===== config.mk =====
export PLATFORM = ihp-sg13g2
export DESIGN_NAME = fixed_to_bcd
export DESIGN_NICKNAME = d
export VERILOG_FILES = /design/src/rtl/fixed_to_bcd.sv
export SDC_FILE = /design/constraint.sdc
export NUM_CORES = 1
export LEC_CHECK = 0
export ABC_CLOCK_PERIOD_IN_PS = 2900
export BUFFER_PORTS_ARGS = -buffer_cell sg13g2_buf_2
export CORE_ASPECT_RATIO = 1.2
export CORE_MARGIN = 22
export CORE_UTILIZATION = 40
export CTS_CLUSTER_DIAMETER = 150
export DETAILED_ROUTE_END_ITERATION = 8
export GPL_ROUTABILITY_DRIVEN = 1
export PLACE_DENSITY = 0.66
export SLEW_MARGIN = 0
export SYNTH_ARGS = -nofsm -noshare
export SYNTH_HDL_FRONTEND = slang
export SYNTH_SLANG_ARGS = --single-unit

===== constraint.sdc =====
create_clock -name clk -period 2.9 [get_ports clk]
set_clock_uncertainty 0.15 [all_clocks]
set_input_delay 0.87 -clock clk [delete_from_list [all_inputs] [get_ports clk]]
set_output_delay 0.87 -clock clk [all_outputs]
set_load 0.005 [all_outputs]

===== src/rtl/fixed_to_bcd.sv =====
// Converts a Q18.14 two's-complement value into sign + BCD digits for the display driver.
// Integer part via 18-step double-dabble, fraction via repeated multiply-by-10 with truncation.
module fixed_to_bcd #(
    parameter int FRAC_DIGITS = 4
) (
    input  logic                     clk,
    input  logic                     rst_n,
    input  logic                     start,
    input  logic signed [31:0]       value,
    input  logic                     err_in,
    output logic                     busy,
    output logic                     done,
    output logic                     sign,
    output logic [23:0]              int_bcd,
    output logic [4*FRAC_DIGITS-1:0] frac_bcd,
    output logic                     error
);

    localparam int FW = 4 * FRAC_DIGITS;

    typedef enum logic [1:0] {IDLE, INT, FRAC, FIN} state_t;

    state_t         state;
    logic [4:0]     cnt;
    logic           err_q;
    logic           sign_q;
    logic [17:0]    int_sh;
    logic [13:0]    frac_q;
    logic [23:0]    bcd_acc;
    logic [FW-1:0]  frac_acc;
    logic [31:0]    mag;
    logic [17:0]    prod;
    logic           accept;

    function automatic logic [23:0] dabble_adjust(input logic [23:0] b);
        logic [23:0] r;
        r = b;
        for (int i = 0; i < 6; i++) begin
            if (b[4*i +: 4] >= 4'd5)
                r[4*i +: 4] = b[4*i +: 4] + 4'd3;
        end
        return r;
    endfunction

    function automatic logic [17:0] times_ten(input logic [13:0] f);
        logic [17:0] fe;
        fe = {4'b0000, f};
        return (fe << 3) + (fe << 1);
    endfunction

    // The cycle in which done is high is still IDLE, but a start there must be dropped.
    assign accept = (state == IDLE) && start && !done;
    assign mag    = value[31] ? $unsigned(-value) : $unsigned(value);
    assign prod   = times_ten(frac_q);

    always_ff @(posedge clk or negedge rst_n) begin
        if (!rst_n) begin
            state    <= IDLE;
            cnt      <= '0;
            err_q    <= 1'b0;
            sign_q   <= 1'b0;
            busy     <= 1'b0;
            done     <= 1'b0;
            sign     <= 1'b0;
            error    <= 1'b0;
            int_bcd  <= '0;
            frac_bcd <= '0;
        end else begin
            done <= 1'b0;
            case (state)
                IDLE: begin
                    if (accept) begin
                        err_q  <= err_in;
                        sign_q <= err_in ? 1'b0 : value[31];
                        busy   <= 1'b1;
                        cnt    <= '0;
                        state  <= err_in ? FIN : INT;
                    end
                end
                INT: begin
                    if (cnt == 5'd17) begin
                        cnt   <= '0;
                        state <= FRAC;
                    end else begin
                        cnt <= cnt + 5'd1;
                    end
                end
                FRAC: begin
                    if (cnt == 5'(FRAC_DIGITS - 1)) begin
                        cnt   <= '0;
                        state <= FIN;
                    end else begin
                        cnt <= cnt + 5'd1;
                    end
                end
                FIN: begin
                    done     <= 1'b1;
                    busy     <= 1'b0;
                    error    <= err_q;
                    sign     <= sign_q;
                    int_bcd  <= err_q ? '0 : bcd_acc;
                    frac_bcd <= err_q ? '0 : frac_acc;
                    state    <= IDLE;
                end
                default: state <= IDLE;
            endcase
        end
    end

    // Datapath registers: loaded on accept, no reset needed since FIN masks or overwrites them.
    always_ff @(posedge clk) begin
        case (state)
            IDLE: begin
                if (accept) begin
                    int_sh   <= mag[31:14];
                    frac_q   <= mag[13:0];
                    bcd_acc  <= '0;
                    frac_acc <= '0;
                end
            end
            INT: begin
                {bcd_acc, int_sh} <= {dabble_adjust(bcd_acc), int_sh} << 1;
            end
            FRAC: begin
                frac_acc <= (frac_acc << 4) | FW'(prod[17:14]);
                frac_q   <= prod[13:0];
            end
            default: ;
        endcase
    end

endmodule


**Word level (Yosys, flattened, before mapping)**

Cells that the tools add are included.

- Bits in latches: 0
- Memories: 0
- Word-level logic and storage cells: 82
- Bits in read-only memories: 0
- Register bits: 125
- RAM bits: 0

- Bitwise gates (word level): 1
- $mul: 0
- Order comparisons: 6
- Equality and inequality tests: 8
- Div/mod/pow operators: 0
- Multiplexer cells: 30
- Shifts and indexed selects: 0
- Reductions and logical operators: 14
- Add/sub/neg operators: 9

Operators with widths:

| cell | count |
|---|---|
| $mux W24 | 2 |
| $pmux W24 S2 | 1 |
| $pmux W18 S2 | 1 |
| $mux W16 | 2 |
| $mux W32 | 1 |
| $neg A32 Y32 | 1 |
| $pmux W16 S2 | 1 |
| $pmux W14 S2 | 1 |
| $ge A4 B3 Y1 const B | 6 |
| $add A4 B2 Y4 const B | 5 |
| $mux W4 | 5 |
| $add A17 B15 Y18 | 1 |
| $mux W18 | 1 |
| $or A16 B4 Y16 | 1 |
| $mux W5 | 3 |
| $pmux W5 S3 | 1 |
| $mux W14 | 1 |
| $reduce_and A2 Y1 | 5 |
| $mux W2 | 4 |
| $pmux W2 S4 | 1 |
| $ne A2 B2 Y1 const B | 3 |
| $reduce_bool A2 Y1 | 3 |
| $add A5 B1 Y5 const B | 1 |
| $eq A5 B2 Y1 const B | 1 |
| other kinds (12) | 16 |

**Logic depth before layout (Yosys ltp)**

- Depth in word-level cells: 5
- Depth in mapped cells: 8
- Gate-level depth less buffers: 6

**Worst setup path before layout**

Ideal clock, no wire load.

- Kind: input -> register
- Start: input value[0]
- End: register int_sh[9]
- Setup time: 0.129 ns
- Buffers on the path: 2
- Stages: 8
- Data arrival time: 1.739 ns
- Slack: 0.882 ns
- Required time: 2.621 ns
- Path through: nor4_2 -> and3_1 -> buf_2 -> nand3_1 -> buf_2 -> o21ai_1 -> xor2_1 -> a21oi_1

- Cells in the longest elaborated chain, start to end: 4

Ends and longest elaborated chain:

| element | line | RTL |
|---|---|---|
| start, declared | 9 | `input logic signed [31:0] value,` |
| $neg A32 Y32 | 53 | `assign mag = value[31] ? $unsigned(-value) : $unsigned(value);` |
| $mux W32 | 53 |  |
| $mux W18 | 114 | `if (accept) begin` |
| $pmux W18 S2 | 112 | `case (state)` |
| end signal, assigned | 115 | `int_sh <= mag[31:14];` |
| end signal, assigned | 122 | `{bcd_acc, int_sh} <= {dabble_adjust(bcd_acc), int_sh} << 1;` |
| end, declared | 27 | `logic [17:0] int_sh;` |

Every way passes these cells. The select of a mux whose other input is x is not followed.
A chain may end at the register's enable or synchronous reset.

**Final worst setup path**

- Start: input value[0]
- End: register int_sh[10]

The elaborated chain is that of the path after synthesis.

==> metrics.cfg <==
[run_status]
status=finished with violations
failed_checks=fanout limit

[floorplanning]
start_util=0.406
die-width_microns=207
rows=51
ios=80
fp.dieArea_sq_um=49500
taps=0
fp.coreArea_sq_um=31300
dieHeight_microns=239

[worst_setup_path]
worstPathArrival_ns=2.09
cpMostUsedCell=o21ai_1
slowest_stage=nand3_1
crit_required_ns=2.98
cp-start-kind=input port
cp_max_fo=6
crit_chain=buf_2 -> nor4_2 -> and3_1 -> nand3_1 -> o21ai_1 -> xor2_1 -> o21ai_1
slowest_delay_ns=0.25
crit_type=in -> reg
worstSetupEndpointType=flop

[clock_network]
cts.htree.levels=5
cts_tree=done
numCtsBuffers=49
cts_hold_buf=0
clkTransAtPathRegs_ns=0.02
cts_resized=0
cts_setup_buffers=0
cts-root-buf=buf_8
clk_latency_ns=0.36
cts_buffer_depth=3
cts_num_sinks=125

[yosys]
synth_cells=830
syn_area_sq_um=12700
ys.flop_type=dfrbpq_1
ys_seq_area_frac=0.482
yosys_warnings=1
avgSynthCellArea_sq_um=15.3
synth_top_area_share=0.482
ys_top_cells_by_count=o21ai_1, dfrbpq_1, nand2_1
synth_seq_cells=125
synth_cell_types=36
yosysTopAreaCell=dfrbpq_1
synth.area.top_cells=dfrbpq_1, o21ai_1, nand2_1
synth_most_common_cell=o21ai_1

[placed_design]
io_buffer_count=79
place_hpwl_mm=17.3
place_area_sq_um=13800
gp_congestion=0.526

[timing]
final_hold_viol_count=0
drv_fanout=1
drv_slew=0
rsz0062_at_grt=no
final-setup-viol-count=0
finalHoldWorstSlack_ns=0.127
max_freq_mhz=498
period_minus_slack_ns=2.01
tightestPinTransition_ns=0.323
period_share=0.692
relSlewSlack=0.871
finalSetupTns_ns=0

[detailed_routing]
post_drt_wl_per_cell_microns=22.4
wirelength_mm=23.0
firstDrtPassIters=4
via_count=5975
viasPerCell=5.80
final_antenna_net_count=0
route.detailed.drc=0
drt_iter0_drc=191

[grt]
antenna_found_initial=0
gr-usage-metal4=0
grt_max_degree=17
overflow=0
grt_pass1_wl_mm=37.1
grt_pass1_vias=6136
grt_busiest_layer=Metal2
metal3_usage=0.102
use_metal2=0.152
grtUsageTotal=0.0623

[layout]
multi_input_area_sq_um=5710
drive_above_1_share=0.137
syn_to_final_growth_pct=20.9
fin_nets=1066
antenna_cells=0
n_fill_cell=1873
stdcell_area_sq_um=15400
regArea_sq_um=6120

[power_and_ir_drop]
total_power_uw=7770
p_per_area_nw_per_um2=506
cellLeakagePower_uw=1.08
peakVddDrop_v=0.00588

[run]
drv_cap=0

[worst_hold_path]
hold_path.class=reg -> reg

worst paths after layout:
check / startpoint / cells after the start / slack, ns / endpoint
max: value[0] / 7 / 0.89 / int_sh[10]
min: frac_bcd[6] / 2 / 0.13 / frac_bcd[6]
max reg2reg: state[1] / 9 / 1.07 / frac_bcd[13]
min reg2reg: frac_bcd[6] / 2 / 0.13 / frac_bcd[6]
max in group asynchronous: rst_n / 3 / 1.47 / err_q
min in group asynchronous: rst_n / 1 / 0.62 / frac_bcd[13]
final cells by class:
cell class	instances	share of cell area
sequential	125	0.399
multi-input combinational	587	0.371
timing repair buffer	152	0.0815
tie	72	0.0340
clock buffer	49	0.0979
clock inverter	3	0.00106
inverter	43	0.0154
where the power goes:
group | switching [uW] | internal [uW]
Combinational | 1170 | 841
Clock | 637 | 1630
Sequential | 339 | 3160
metrics by stage:
stage / cells / utilization / setup WS, ns
after detailed placement: 979 / 0.443 / 0.533
after floorplan: 901 / - / 0.882
after global placement: 979 / 0.443 / 0.584
after global routing: 1031 / 0.491 / 0.781
final: 1031 / 0.491 / 0.892
after CTS: 1031 / 0.491 / 0.901
cell families after synthesis:
kind of cell              Yosys count  share of synthesized area
AOI/OAI and AO/OA                 247                      0.192
xor gates and xnor gates           50                     0.0571
buffers and inverters             117                     0.0687
DFF                               125                      0.482
muxes                               3                    0.00428
other                               1                   0.000571
and+or+nand+nor                   287                      0.196
metal layers:
metal   vias up  routed length [microns]
Metal1     3264                        -
Metal2     2635                    12100
Metal3       76                    10600
Metal4        0                      292
Metal5        -                        0
layout by cell type, fill, tap and decap left out, types with 2 or more instances in the layout:
| cell | netlist | routed |
|---|---|---|
| nor3_1 | 20 | 20 |
| buf_2 | 10 | 82 |
| nand3_1 | 17 | 17 |
| tiehi | 1 | 72 |
| nor3_2 | 2 | 2 |
| a22oi_1 | 49 | 49 |
| nand2b_1 | 45 | 45 |
| a221oi_1 | 12 | 12 |
| or2_1 | 16 | 16 |
| nor2_1 | 46 | 46 |
| dfrbpq_1 | 125 | 125 |
| and3_1 | 4 | 4 |
| buf_8 | 5 | 33 |
| nor4_2 | 2 | 2 |
| inv_1 | 42 | 45 |
| nand2_1 | 99 | 99 |
| nand3b_1 | 5 | 5 |
| buf_1 | 59 | 70 |
| a21o_1 | 11 | 11 |
| nand2_2 | 2 | 2 |
| or4_1 | 3 | 3 |
| buf_16 | 0 | 16 |
| xor2_1 | 25 | 25 |
| nand4_1 | 7 | 7 |
| xnor2_1 | 25 | 25 |
| mux2_1 | 3 | 3 |
| nor2b_1 | 6 | 6 |
| a21oi_1 | 35 | 35 |
| o21ai_1 | 139 | 139 |
| or3_1 | 8 | 8 |
sequential cells by signal (all words and copies together), names as in the netlist, 2 cells and up:
register	flops
bcd_acc	24
cnt	5
frac_acc	16
frac_bcd	16
frac_q	14
int_bcd	24
int_sh	18
state	2
critical path: cells and delay by family:
family	cells	cell delay [ns]
xor gates and xnor gates	1	0.17
AOI/OAI and AO/OA	2	0.25
buffers and inverters	1	0.08
and+or+nand+nor	3	0.71
No activity file was read; power rests on OpenSTA's default activity.
